[config.mk]
export PLATFORM = ihp-sg13g2
export DESIGN_NAME = vid_mem_arbiter
export DESIGN_NICKNAME = d
export VERILOG_FILES = /design/src/rtl/vid_mem_pkg.sv /design/src/rtl/vid_mem_arbiter.sv
export SDC_FILE = /design/constraint.sdc
export NUM_CORES = 1
export LEC_CHECK = 0
export BUFFER_PORTS_ARGS = -buffer_cell sg13g2_buf_2
export CORE_MARGIN = 25
export CORE_UTILIZATION = 25
export CTS_BUF_LIST = sg13g2_buf_4
export DETAILED_ROUTE_END_ITERATION = 10
export PLACE_DENSITY_LB_ADDON = 0.05
export REMOVE_ABC_BUFFERS = 1
export SYNTH_ARGS = -nofsm -noshare
export SYNTH_HDL_FRONTEND = slang
export SYNTH_SLANG_ARGS = --single-unit
[constraint.sdc]
create_clock -name clk_core -period 2.29 [get_ports clk_core]
set_input_delay 0.3435 -clock clk_core [delete_from_list [all_inputs] [get_ports clk_core]]
set_output_delay 0.3435 -clock clk_core [all_outputs]
set_load 0.05 [all_outputs]
[src/rtl/vid_mem_pkg.sv]
// Shared definitions for the video/CPU memory arbiter.
//   GNT_*            : 2-bit grant encoding used by the arbiter decision logic
//   DEF_ADDR_WIDTH   : default RAM word address width
//   DEF_DATA_WIDTH   : default RAM word width
package vid_mem_pkg;

    localparam logic [1:0] GNT_IDLE = 2'd0;
    localparam logic [1:0] GNT_CPU  = 2'd1;
    localparam logic [1:0] GNT_VID  = 2'd2;

    localparam int DEF_ADDR_WIDTH = 14;
    localparam int DEF_DATA_WIDTH = 16;

endpackage

[src/rtl/vid_mem_arbiter.sv]
// Arbiter sharing one single-port synchronous RAM between the CPU data port
// and the video scanout fetcher. Video has priority. A saturating wait
// counter gives the CPU the slot once it has been refused CPU_MAX_WAIT
// cycles in a row.
//
// Ports:
//   clk_core, reset_n            : core clock, synchronous active-low reset
//   cpu_req/we/addr/wdata        : CPU access request, held until cpu_ack
//   cpu_ack, cpu_rdata           : access done one cycle after grant
//   vid_req, vid_addr            : scanout read request
//   vid_ack                      : combinational, address taken this cycle
//   vid_valid, vid_rdata         : read data one cycle after vid_ack
//   ram_addr/we/wdata, ram_rdata : RAM macro interface, 1-cycle read latency
module vid_mem_arbiter
    import vid_mem_pkg::*;
#(
    parameter int ADDR_WIDTH   = DEF_ADDR_WIDTH,
    parameter int DATA_WIDTH   = DEF_DATA_WIDTH,
    parameter int CPU_MAX_WAIT = 8
) (
    input  logic                  clk_core,
    input  logic                  reset_n,
    input  logic                  cpu_req,
    input  logic                  cpu_we,
    input  logic [ADDR_WIDTH-1:0] cpu_addr,
    input  logic [DATA_WIDTH-1:0] cpu_wdata,
    output logic                  cpu_ack,
    output logic [DATA_WIDTH-1:0] cpu_rdata,
    input  logic                  vid_req,
    input  logic [ADDR_WIDTH-1:0] vid_addr,
    output logic                  vid_ack,
    output logic                  vid_valid,
    output logic [DATA_WIDTH-1:0] vid_rdata,
    output logic [ADDR_WIDTH-1:0] ram_addr,
    output logic                  ram_we,
    output logic [DATA_WIDTH-1:0] ram_wdata,
    input  logic [DATA_WIDTH-1:0] ram_rdata
);

    localparam logic [7:0] MAX_WAIT = 8'(CPU_MAX_WAIT);

    logic                  r_tag_cpu;
    logic                  r_tag_vid;
    logic [7:0]            r_wait_cnt;
    logic [DATA_WIDTH-1:0] r_cpu_rdata;
    logic [DATA_WIDTH-1:0] r_vid_rdata;

    logic       w_cpu_eligible;
    logic       w_starve;
    logic [1:0] w_grant;

    // The CPU tag doubles as cpu_ack: it is registered at the grant edge and
    // is therefore high exactly in the cycle after the grant. Masking the
    // eligibility with it stops a still-held request from being re-issued.
    assign w_cpu_eligible = cpu_req & ~r_tag_cpu;
    assign w_starve       = (r_wait_cnt == MAX_WAIT);

    always_comb begin
        w_grant = GNT_IDLE;
        if (!reset_n) begin
            w_grant = GNT_IDLE;
        end else if (w_starve && w_cpu_eligible) begin
            w_grant = GNT_CPU;
        end else if (vid_req) begin
            w_grant = GNT_VID;
        end else if (w_cpu_eligible) begin
            w_grant = GNT_CPU;
        end
    end

    // Address defaults to the video side so it is deterministic when idle.
    assign ram_addr  = (w_grant == GNT_CPU) ? cpu_addr : vid_addr;
    assign ram_we    = (w_grant == GNT_CPU) & cpu_we;
    assign ram_wdata = cpu_wdata;
    assign vid_ack   = (w_grant == GNT_VID);

    always_ff @(posedge clk_core) begin
        if (!reset_n) begin
            r_tag_cpu   <= 1'b0;
            r_tag_vid   <= 1'b0;
            r_wait_cnt  <= 8'd0;
            r_cpu_rdata <= '0;
            r_vid_rdata <= '0;
        end else begin
            r_tag_cpu <= (w_grant == GNT_CPU);
            r_tag_vid <= (w_grant == GNT_VID);

            if ((w_grant == GNT_CPU) || !w_cpu_eligible) begin
                r_wait_cnt <= 8'd0;
            end else if ((w_grant == GNT_VID) && (r_wait_cnt != MAX_WAIT)) begin
                r_wait_cnt <= r_wait_cnt + 8'd1;
            end

            // Hold copies keep the last delivered word on the outputs
            // once the owning tag drops.
            if (r_tag_cpu) begin
                r_cpu_rdata <= ram_rdata;
            end
            if (r_tag_vid) begin
                r_vid_rdata <= ram_rdata;
            end
        end
    end

    assign cpu_ack   = r_tag_cpu;
    assign vid_valid = r_tag_vid;
    assign cpu_rdata = r_tag_cpu ? ram_rdata : r_cpu_rdata;
    assign vid_rdata = r_tag_vid ? ram_rdata : r_vid_rdata;

endmodule

[ihp-sg13g2_excerpts/config.mk]
# Excerpt of ihp-sg13g2/config.mk
# The design's config.mk overrides what is set with ?=.
export DONT_USE_CELLS += \
sg13g2_lgcp_1 \
sg13g2_sighold \
sg13g2_slgcp_1 \
sg13g2_dfrbp_2
export IO_PLACER_V ?= Metal2
export IO_PLACER_H ?= Metal3
export MIN_ROUTING_LAYER    ?= Metal2
export MAX_ROUTING_LAYER    ?= Metal5
[ihp-sg13g2_excerpts/tech.lef]
# Excerpt of ihp-sg13g2/lef/sg13g2_tech.lef
LAYER Metal1
  TYPE ROUTING ;
  DIRECTION HORIZONTAL ;
  PITCH 0.42 ;
  WIDTH 0.16 ;
END Metal1
LAYER Metal2
  TYPE ROUTING ;
  DIRECTION VERTICAL ;
  PITCH 0.48 ;
  WIDTH 0.20 ;
END Metal2
LAYER Metal3
  TYPE ROUTING ;
  DIRECTION HORIZONTAL ;
  PITCH 0.42 ;
  WIDTH 0.20 ;
END Metal3
LAYER Metal4
  TYPE ROUTING ;
  DIRECTION VERTICAL ;
  PITCH 0.48 ;
  WIDTH 0.20 ;
END Metal4
LAYER Metal5
  TYPE ROUTING ;
  DIRECTION HORIZONTAL ;
  PITCH 0.42 ;
  WIDTH 0.20 ;
END Metal5
# Excerpt of ihp-sg13g2/lef/sg13g2_stdcell.lef
SITE CoreSite
  CLASS CORE ;
  SIZE 0.48 BY 3.78 ;
END CoreSite
[ihp-sg13g2_excerpts/setRC.tcl]
# Excerpt of ihp-sg13g2/setRC.tcl
# kohm/um and pF/um, for estimates until the routed wires are extracted.
set_layer_rc -layer Metal2 -resistance 2.53519E-03 -capacitance 1.69121E-04
set_layer_rc -layer Metal3 -resistance 1.54329E-03 -capacitance 1.82832E-04
set_layer_rc -layer Metal4 -resistance 6.31424E-04 -capacitance 1.66454E-04
set_layer_rc -layer Metal5 -resistance 6.84051E-04 -capacitance 8.57431E-05
set_wire_rc -signal -resistance 2.07259E-03 -capacitance 1.73072E-04
set_wire_rc -clock -resistance 2.48603E-03 -capacitance 1.44812E-04
[ihp-sg13g2_excerpts/cells.lib]
/* Excerpt of the cell library that the flow read, with its values unchanged. It holds, for a
   selection of cell families, the type with the most instances after synthesis of the first run. It
   also covers part of the worst setup path after layout of the first run. Some of that path's arcs
   have their delay table, with only the index points near the path's slews and loads. Where several
   tables fit an arc's edges, the slowest sets its delay; tables that set no delay on this path are
   left out. Everything else is left out. */
/* ihp-sg13g2/lib/sg13g2_stdcell_typ_1p20V_25C.lib */
library (sg13g2_stdcell_typ_1p20V_25C) {
  delay_model : table_lookup;
  capacitive_load_unit (1,pf);
  leakage_power_unit : "1pW";
  time_unit : "1ns";
  voltage_unit : "1V";
  input_threshold_pct_fall : 50;
  input_threshold_pct_rise : 50;
  nom_temperature : 25;
  nom_voltage : 1.2;
  output_threshold_pct_fall : 50;
  output_threshold_pct_rise : 50;
  slew_lower_threshold_pct_fall : 20;
  slew_lower_threshold_pct_rise : 20;
  slew_upper_threshold_pct_fall : 80;
  slew_upper_threshold_pct_rise : 80;
  operating_conditions (sg13g2_stdcell_typ_1p20V_25C) {
    process : 1;
    temperature : 25;
    voltage : 1.2;
  }
  lu_table_template (TIMING_DELAY_7x7ds1) {
    variable_1 : input_net_transition;
    variable_2 : total_output_net_capacitance;
  }
  cell (sg13g2_and2_1) {
    area : 9.072;
    cell_leakage_power : 137.61;
    pin (X) {
      direction : "output";
      function : "(A*B)";
    }
    pin (A) {
      direction : "input";
      capacitance : 0.00254256;
      rise_capacitance : 0.00254437;
      fall_capacitance : 0.00254074;
    }
    pin (B) {
      direction : "input";
      capacitance : 0.00253612;
      rise_capacitance : 0.0025895;
      fall_capacitance : 0.00248274;
    }
  }
  cell (sg13g2_buf_2) {
    area : 9.072;
    pin (X) {
      direction : "output";
      function : "A";
      timing () {
        related_pin : "A";
        timing_sense : positive_unate;
        timing_type : combinational;
        cell_fall (TIMING_DELAY_7x7ds1) {
          index_1 ("0.0186, 0.0966");
          index_2 ("0.0468, 0.078");
          values ( \
            "0.122568, 0.157706", \
            "0.160149, 0.195372" \
          );
        }
      }
    }
    pin (A) {
      direction : "input";
      capacitance : 0.00261926;
      rise_capacitance : 0.002663;
      fall_capacitance : 0.00257552;
    }
  }
  cell (sg13g2_dfrbpq_1) {
    area : 48.9888;
    cell_leakage_power : 510.516;
    pin (Q) {
      direction : "output";
      function : "IQ";
      timing () {
        related_pin : "CLK";
        timing_sense : non_unate;
        timing_type : rising_edge;
        cell_fall (TIMING_DELAY_7x7ds1) {
          index_1 ("0.0186, 0.0966, 0.174");
          index_2 ("0.001, 0.0234, 0.039");
          values ( \
            "0.154285, 0.209118, 0.243731", \
            "0.191894, 0.246853, 0.281603", \
            "0.217177, 0.272107, 0.306819" \
          );
        }
      }
    }
    pin (CLK) {
      direction : "input";
      capacitance : 0.00276968;
      rise_capacitance : 0.00296935;
      fall_capacitance : 0.00253673;
    }
    pin (D) {
      direction : "input";
      capacitance : 0.00141962;
      rise_capacitance : 0.00140953;
      fall_capacitance : 0.00142972;
    }
    pin (RESET_B) {
      direction : "input";
      capacitance : 0.00508666;
      rise_capacitance : 0.00509659;
      fall_capacitance : 0.00507838;
    }
    ff (IQ,IQN) {
      clear : "RESET_B'";
      clocked_on : "CLK";
      next_state : "D";
    }
  }
  cell (sg13g2_mux2_1) {
    area : 18.144;
    cell_leakage_power : 246.339;
    pin (X) {
      direction : "output";
      function : "(!S*A0)+(S*A1)";
    }
    pin (A0) {
      direction : "input";
      capacitance : 0.00278055;
      rise_capacitance : 0.00282301;
      fall_capacitance : 0.00273808;
    }
    pin (A1) {
      direction : "input";
      capacitance : 0.00288461;
      rise_capacitance : 0.0029269;
      fall_capacitance : 0.00284232;
    }
    pin (S) {
      direction : "input";
      capacitance : 0.00505031;
      rise_capacitance : 0.00509659;
      fall_capacitance : 0.00500403;
    }
  }
  cell (sg13g2_mux2_2) {
    area : 19.9584;
    pin (X) {
      direction : "output";
      function : "(!S*A0)+(S*A1)";
      timing () {
        related_pin : "S";
        timing_sense : negative_unate;
        timing_type : combinational;
        when : "(A0 * !A1)";
        cell_fall (TIMING_DELAY_7x7ds1) {
          index_1 ("0.174, 0.3294");
          index_2 ("0.001, 0.0468");
          values ( \
            "0.214624, 0.293276", \
            "0.245266, 0.323874" \
          );
        }
      }
    }
    pin (A0) {
      direction : "input";
      capacitance : 0.00277208;
      rise_capacitance : 0.00281155;
      fall_capacitance : 0.0027326;
    }
    pin (A1) {
      direction : "input";
      capacitance : 0.00287527;
      rise_capacitance : 0.00291488;
      fall_capacitance : 0.00283566;
    }
    pin (S) {
      direction : "input";
      capacitance : 0.00504218;
      rise_capacitance : 0.0050886;
      fall_capacitance : 0.00499575;
    }
  }
  cell (sg13g2_nand3_1) {
    area : 9.072;
    pin (Y) {
      direction : "output";
      function : "!(A*B*C)";
      timing () {
        related_pin : "A";
        timing_sense : negative_unate;
        timing_type : combinational;
        cell_fall (TIMING_DELAY_7x7ds1) {
          index_1 ("0.0186, 0.0966, 0.174, 0.3294");
          index_2 ("0.001, 0.0234, 0.039");
          values ( \
            "0.0439296, 0.180243, 0.273306", \
            "0.0694206, 0.217081, 0.310674", \
            "0.0856332, 0.252329, 0.347774", \
            "0.108146, 0.311207, 0.416124" \
          );
        }
      }
    }
    pin (A) {
      direction : "input";
      capacitance : 0.00287977;
      rise_capacitance : 0.00291574;
      fall_capacitance : 0.0028438;
    }
    pin (B) {
      direction : "input";
      capacitance : 0.00300949;
      rise_capacitance : 0.00311491;
      fall_capacitance : 0.00290407;
    }
    pin (C) {
      direction : "input";
      capacitance : 0.00297917;
      rise_capacitance : 0.00310025;
      fall_capacitance : 0.00285809;
    }
  }
}
# Use of the excerpt's cells after synthesis of the first run

Cells by type:

| cell type        | number | area (µm²) |
|---|---|---|
| dfrbpq_1         | 42     | 2057.5 |
| mux2_1           | 40     | 725.8 |
| and2_1           | 33     | 299.4 |
| mux2_2           | 6      | 119.8 |
| nand3_1          | 3      | 27.2 |
| other types (17) | 61     | 576.9 |
| all cells        | 185    | 3806.6 |

# Slew, load and delay along the final worst setup path of the first run

Extracted parasitics: loads include the wires, and delays are computed at the effective capacitance, not at the whole load.

Kind: register -> output
Launch clock arrival: 0.2271 ns

Arcs:

| cell type | pins   | edges      | input wire delay (ns) | input slew (ns) | load (pF) | cell delay (ns) |
|---|---|---|---|---|---|---|
| dfrbpq_1  | CLK->Q | rise->fall | 0.0000                | 0.0428          | 0.0235    | 0.2208 |
| nor4_2    | A->Y   | fall->rise | 0.0003                | 0.0779          | 0.0122    | 0.1978 |
| nand3_1   | A->Y   | rise->fall | 0.0002                | 0.1624          | 0.0086    | 0.1390 |
| a21oi_2   | A2->Y  | fall->rise | 0.0001                | 0.1117          | 0.0083    | 0.1044 |
| buf_1     | A->X   | rise->rise | 0.0000                | 0.0662          | 0.0454    | 0.1970 |
| mux2_2    | S->X   | rise->fall | 0.0006                | 0.1898          | 0.0062    | 0.2267 |
| buf_2     | A->X   | fall->fall | 0.0001                | 0.0409          | 0.0565    | 0.1436 |

Arrival time: 1.4588 ns
Data required time: 1.9465 ns
Path slack: 0.4877 ns

==> metrics.cfg, run 1 <==
[run_status]
status=complete, no violations

[placed_design]
dp_hpwl_um=7561
port_buffers=98
place.gp.congestion=0.5921

[clocking]
clockRootBuffer=buf_4
clock_sinks=42
holdBufCountCts=0
clockBufferDepth=2
ctsHtreeMaxLevel=3
cts_buffers=9
clkTransAtPathRegs_ns=0.05
clock_latency_ns=0.23
cts_tree=built
cts.repair.resized=0
postCtsSetupBuffers=0

[critical_path]
setup.worst_path.start=r_wait_cnt[1]
worst_ep_required_time_ns=1.95
crit_path_end=ram_addr[1]
start_kind=register
reg2reg_slack_ns=1.21
cp_max_fo=7
rr_worst_depth=3
critPathArrivalTime_ns=1.46
critPathKind=register to output port
reg2reg_to=r_wait_cnt[5]
cp-end-kind=output port
r2r-start=cpu_ack

[power]
p_int_mw=1.266
pwr-share-comb=0.156
leakage_nw=636.3
sw_frac_of_total=0.2091
clkPwrFrac=0.204
p_switching_mw=0.3349
ir_drop_v=0.001952
power_density_nw_per_um2=318.8
pwr-share-seq=0.640

[final_layout]
final_common_cell=buf_2
fin_nets=385
drive_above_1_share=0.3580
area_delta_synth_final_pct=31.98
fill_cells=988
final_cell_mix=buf_2 (98), dfrbpq_1 (42), tiehi (42)
n_antenna_cell=0

[timing]
fin_tns_setup_ns=0
maxSlewHeadroom=0.8486
drv_fanout=0
drv_slew=0
hold_violations=0
clock.fmax_mhz=554.8
finalClockSkew_ns=0.003819
worstMarginPinSlew_ns=0.3795
min_period_ns=1.802
final-setup-viol-count=0
whs_ns=0.2723
rsz0062_at_grt=no
period_share=0.7870

[floorplan]
n_tap_cell=0
coreArea_um2=14860
start_util=0.2561
rows=32
dieWidth_um=173.4
io_pins=131
die-area_um2=30070
dieHeight_um=173.4

[yosys]
synthTopCellsByArea=dfrbpq_1 (54%), mux2_1 (19%), and2_1 (7.9%)
synth_cells=185
yosysWarningCount=1
synth_comb_area_leader=multiplexers
synth_top_area_cell=dfrbpq_1
syn-cell-area_um2=3807
ys_seq_area_frac=0.5405
synth_xor_area_frac=0.02669
synth_cell_types=22
yosys.area.top_type_share=0.5405
synth.avg_cell_area_um2=20.58
synth_compound_area_frac=0.01143
synth_mux_area_frac=0.2221
ys_ff_latch=42
synthSimpleGateAreaFrac=0.1416

[drt]
ant_nets=0
totalWireLength_um=9092
routedWlPerCell_um=28.06
drtIter0Drc=40
remaining_drc_errors=0
detail_route.first_pass.iterations=4
avgViaCountPerCell=4.861
num_vias=1575

[grt]
grtUsageTotal=0.04110
grt_max_degree=9
grt-ovfl-total=0
antenna_found_initial=0
grt_pass1_wl_um=13420
grt_pass1_vias=1830

[min_path]
holdPathStages=2
hp-class=input port to register

[flow_run]
maxCapViolCount=0

==> power groups by stage <==
stage	logic, mW	clock network [mW]	registers, mW
2_1_floorplan	0.156	0	1.04
4_1_cts	0.253	0.348	1.03
5_1_grt	0.267	0.383	1.03
6_report	0.249	0.327	1.03
3_5_place_dp	0.252	0	1.04
3_3_place_gp	0.254	0	1.04
==> routing by layer <==
metal / GRT usage / wire length, µm
Metal2: 0.09863 / 4883
Metal5: 0 / 0
Metal3: 0.06880 / 4197
Metal4: 0 / 11
==> worst max-delay path, stage by stage, from the launching register on <==
cell      delay, ns
dfrbpq_1       0.22
nor4_2         0.20
nand3_1        0.14
a21oi_2        0.10
buf_1          0.20
mux2_2         0.23
buf_2          0.14
==> sequential cells by signal, indices dropped and copies added (netlist names) <==
name,cells
cpu_ack,1
r_cpu_rdata,16
r_vid_rdata,16
r_wait_cnt,8
vid_valid,1
==> stage by stage <==
| stage | setup slack, ns | util | instance area (µm²) | total power [mW] | instances |
|---|---|---|---|---|---|
| after floorplan | 0.6147 | - | 3892 | 1.198 | 200 |
| after global placement | 0.6831 | 0.3270 | 4861 | 1.293 | 309 |
| after detailed placement | 0.6821 | 0.3270 | 4861 | 1.292 | 309 |
| after CTS | 0.4501 | 0.3380 | 5024 | 1.627 | 324 |
| after global routing | 0.3428 | 0.3380 | 5024 | 1.675 | 324 |
| final | 0.4877 | 0.3380 | 5024 | 1.602 | 324 |
==> final cells by class <==
type                    count  area, µm²  area share
repair buffers            109      968.9      0.1928
multi-input cells         116       1530      0.3044
tie cells                  42      304.8     0.06067
clock inverters             6      32.66    0.006501
flip-flops and latches     42       2058      0.4095
clock buffers               9      130.6     0.02600
==> cell usage after synthesis, drive strengths merged <==
| master | count |
|---|---|
| and4 | 1 |
| buf | 26 |
| and3 | 1 |
| nor3 | 3 |
| nor2b | 4 |
| dfrbpq | 42 |
| nand3 | 3 |
| nand2 | 6 |
| a21oi | 3 |
| tiehi | 1 |
| mux2 | 46 |
| and2 | 33 |
| a22oi | 1 |
| nand4 | 1 |
| xnor2 | 3 |
| nor2 | 6 |
| xor2 | 4 |
| nor4 | 1 |
==> worst min path at each step <==
stage	slack, ns	end	startpoint
final	0.27	cpu_ack	vid_req
after global routing	0.24	cpu_ack	vid_req
after CTS	0.26	cpu_ack	vid_req
after detailed placement	0.35	r_wait_cnt[7]	r_wait_cnt[7]
after global placement	0.34	r_wait_cnt[7]	r_wait_cnt[7]
after floorplan	0.32	r_wait_cnt[6]	r_wait_cnt[6]
==> cell families after synthesis <==
logic type             after synthesis
AO/OA/AOI/OAI                        4
AND/OR/NAND/NOR                     59
other                                1
buffers and inverters               26
flip-flops                          42
multiplexers                        46
XOR/XNOR                             7
Note: power is estimated with default switching activity, not from simulation.
==> inputs of run 2 (changes only) <==
- clock period: 2.29 -> 1.7 ns (I/O delays scaled with it)
==> metrics.cfg, run 2 (synthesis gave the netlist of run 1 again) <==
[run_status]
status=complete, no violations

[floorplan]
start_util=0.2561
die-area_um2=30070
rows=32
n_tap_cell=0
dieHeight_um=173.4
dieWidth_um=173.4
coreArea_um2=14860
io_pins=131

[placed_design]
port_buffers=98
dp_hpwl_um=7708
place.gp.congestion=0.5917
post_dp_cell_area_um2=4877
dp.cells=311

[timing]
worstMarginPinSlew_ns=0.3522
clock.fmax_mhz=627.0
finalClockSkew_ns=0.003630
drv_slew=0
final-setup-viol-count=0
drv_fanout=0
maxSlewHeadroom=0.8595
hold_violations=0
min_period_ns=1.595
period_share=0.9382

[final_layout]
fill_cells=986
finalInstanceArea_um2=5144
final_cell_mix=buf_2 (88), tiehi (42), mux2_1 (40), dfrbpq_1 (40), and2_1 (33)
fin_nets=387
layout.cells.non_filler=326
reg_top3=r_cpu_rdata (16), r_vid_rdata (16), r_wait_cnt (8)
drive_above_1_share=0.3742
area_delta_synth_final_pct=35.13
n_antenna_cell=0
final_common_cell=buf_2
seq_area_um2=2061
multi_input_area_um2=1530

[flow_run]
maxCapViolCount=0

[critical_path]
critical-path-top-delay-family=simple AND/OR/NAND/NOR gates
critPathArrivalTime_ns=1.34
cp_max_fo=8
worst-path-buf-inv=2
worst_ep_required_time_ns=1.44
crit_chain=nor4_2 > nand3_1 > a21oi_2 > buf_8 > mux2_1 > buf_2
slowest_delay_ns=0.20
cp-end-kind=output port
critPathKind=register to output port
start_kind=register
crit_slowest_cell=dfrbpq_1

[grt]
metal3_usage=0.07107
grt.metal4_usage=0
grt_use_metal2=0.09936
antenna_found_initial=0
grt-busiest-layer=Metal2
grt_pass1_vias=1825
grt_max_degree=9
grt-ovfl-total=0
grt_pass1_wl_um=13560
grtUsageTotal=0.04190

[clocking]
postCtsSetupBuffers=0
clock_sinks=42
clockBufferDepth=2
ctsHtreeMaxLevel=3
clock_latency_ns=0.23
cts_tree=built
clockRootBuffer=buf_4
clkTransAtPathRegs_ns=0.05
cts_buffers=9

[power]
ir_drop_v=0.003602
power_mw=2.181
leakage_nw=631.0
power_density_nw_per_um2=424.0

[drt]
ant_nets=0
avgViaCountPerCell=4.813
remaining_drc_errors=0
routedWlPerCell_um=28.88
wl_metal4_um=11
wl_metal2_um=5131
num_vias=1569
drtIter0Drc=50
detail_route.first_pass.iterations=4
totalWireLength_um=9415
metal3_length_um=4272

[min_path]
hp-class=input port to register

[run 2: changes by cell type in the layout (fill, tap and decap cells not counted), sizes merged]
cell  before  now
buf      118  120
[run 2: routing by layer]
metal | vias to the layer above | part of all wire
Metal1 | 873 | -
Metal2 | 692 | 0.54
Metal3 | 4 | 0.45
Metal4 | 0 | 0.0012
Metal5 | - | 0
[run 2: path summary, 6_finish.rpt]
check,slack (ns),endpoint,depth (start not counted),start
worst max-delay path,0.11,ram_addr[10],6,r_wait_cnt[7]
worst min-delay path,0.20,vid_valid,3,vid_req
worst max register to register,0.64,r_wait_cnt[0],3,cpu_ack
worst min register to register,0.35,r_wait_cnt[1],2,r_wait_cnt[1]
[run 2: what timing repair did]
item,in CTS,in global routing
gates resized for setup,0,21
pin swaps,0,3
setup endpoints to repair,13,19
hold endpoints to repair,0,0
hold buffers,0,0
[run 2: worst register-to-register path, delay by kind of cell (launching register included)]
| family | cells | stage delay [ns] |
|---|---|---|
| and+or+nand+nor | 3 | 0.63 |
| DFF | 1 | 0.29 |
[run 2: cell type report]
class                      instances  area share
clock buffer                       9     0.02540
clock inverter                     6    0.006349
multi-input combinational        116      0.2974
sequential                        42      0.4007
tie                               42     0.05926
timing repair buffer             111      0.2109
[run 2: power breakdown]
group	switching [mW]	internal, mW
Clock	0.243	0.205
Combinational	0.212	0.140
Sequential	0.00825	1.37
Total	0.463	1.72
[run 2: metrics by stage]
stage | setup WS, ns | util | hold WS, ns | TNS (ns)
after detailed placement | 0.2110 | 0.3281 | 0.3466 | 0
final | 0.1050 | 0.3461 | 0.2033 | 0
after global routing | -0.0005359 | 0.3461 | 0.1898 | -0.0005359
after floorplan | 0.1132 | - | 0.3197 | 0
after global placement | 0.2323 | 0.3281 | 0.3396 | 0
after CTS | -0.05063 | 0.3391 | 0.1883 | -0.6250
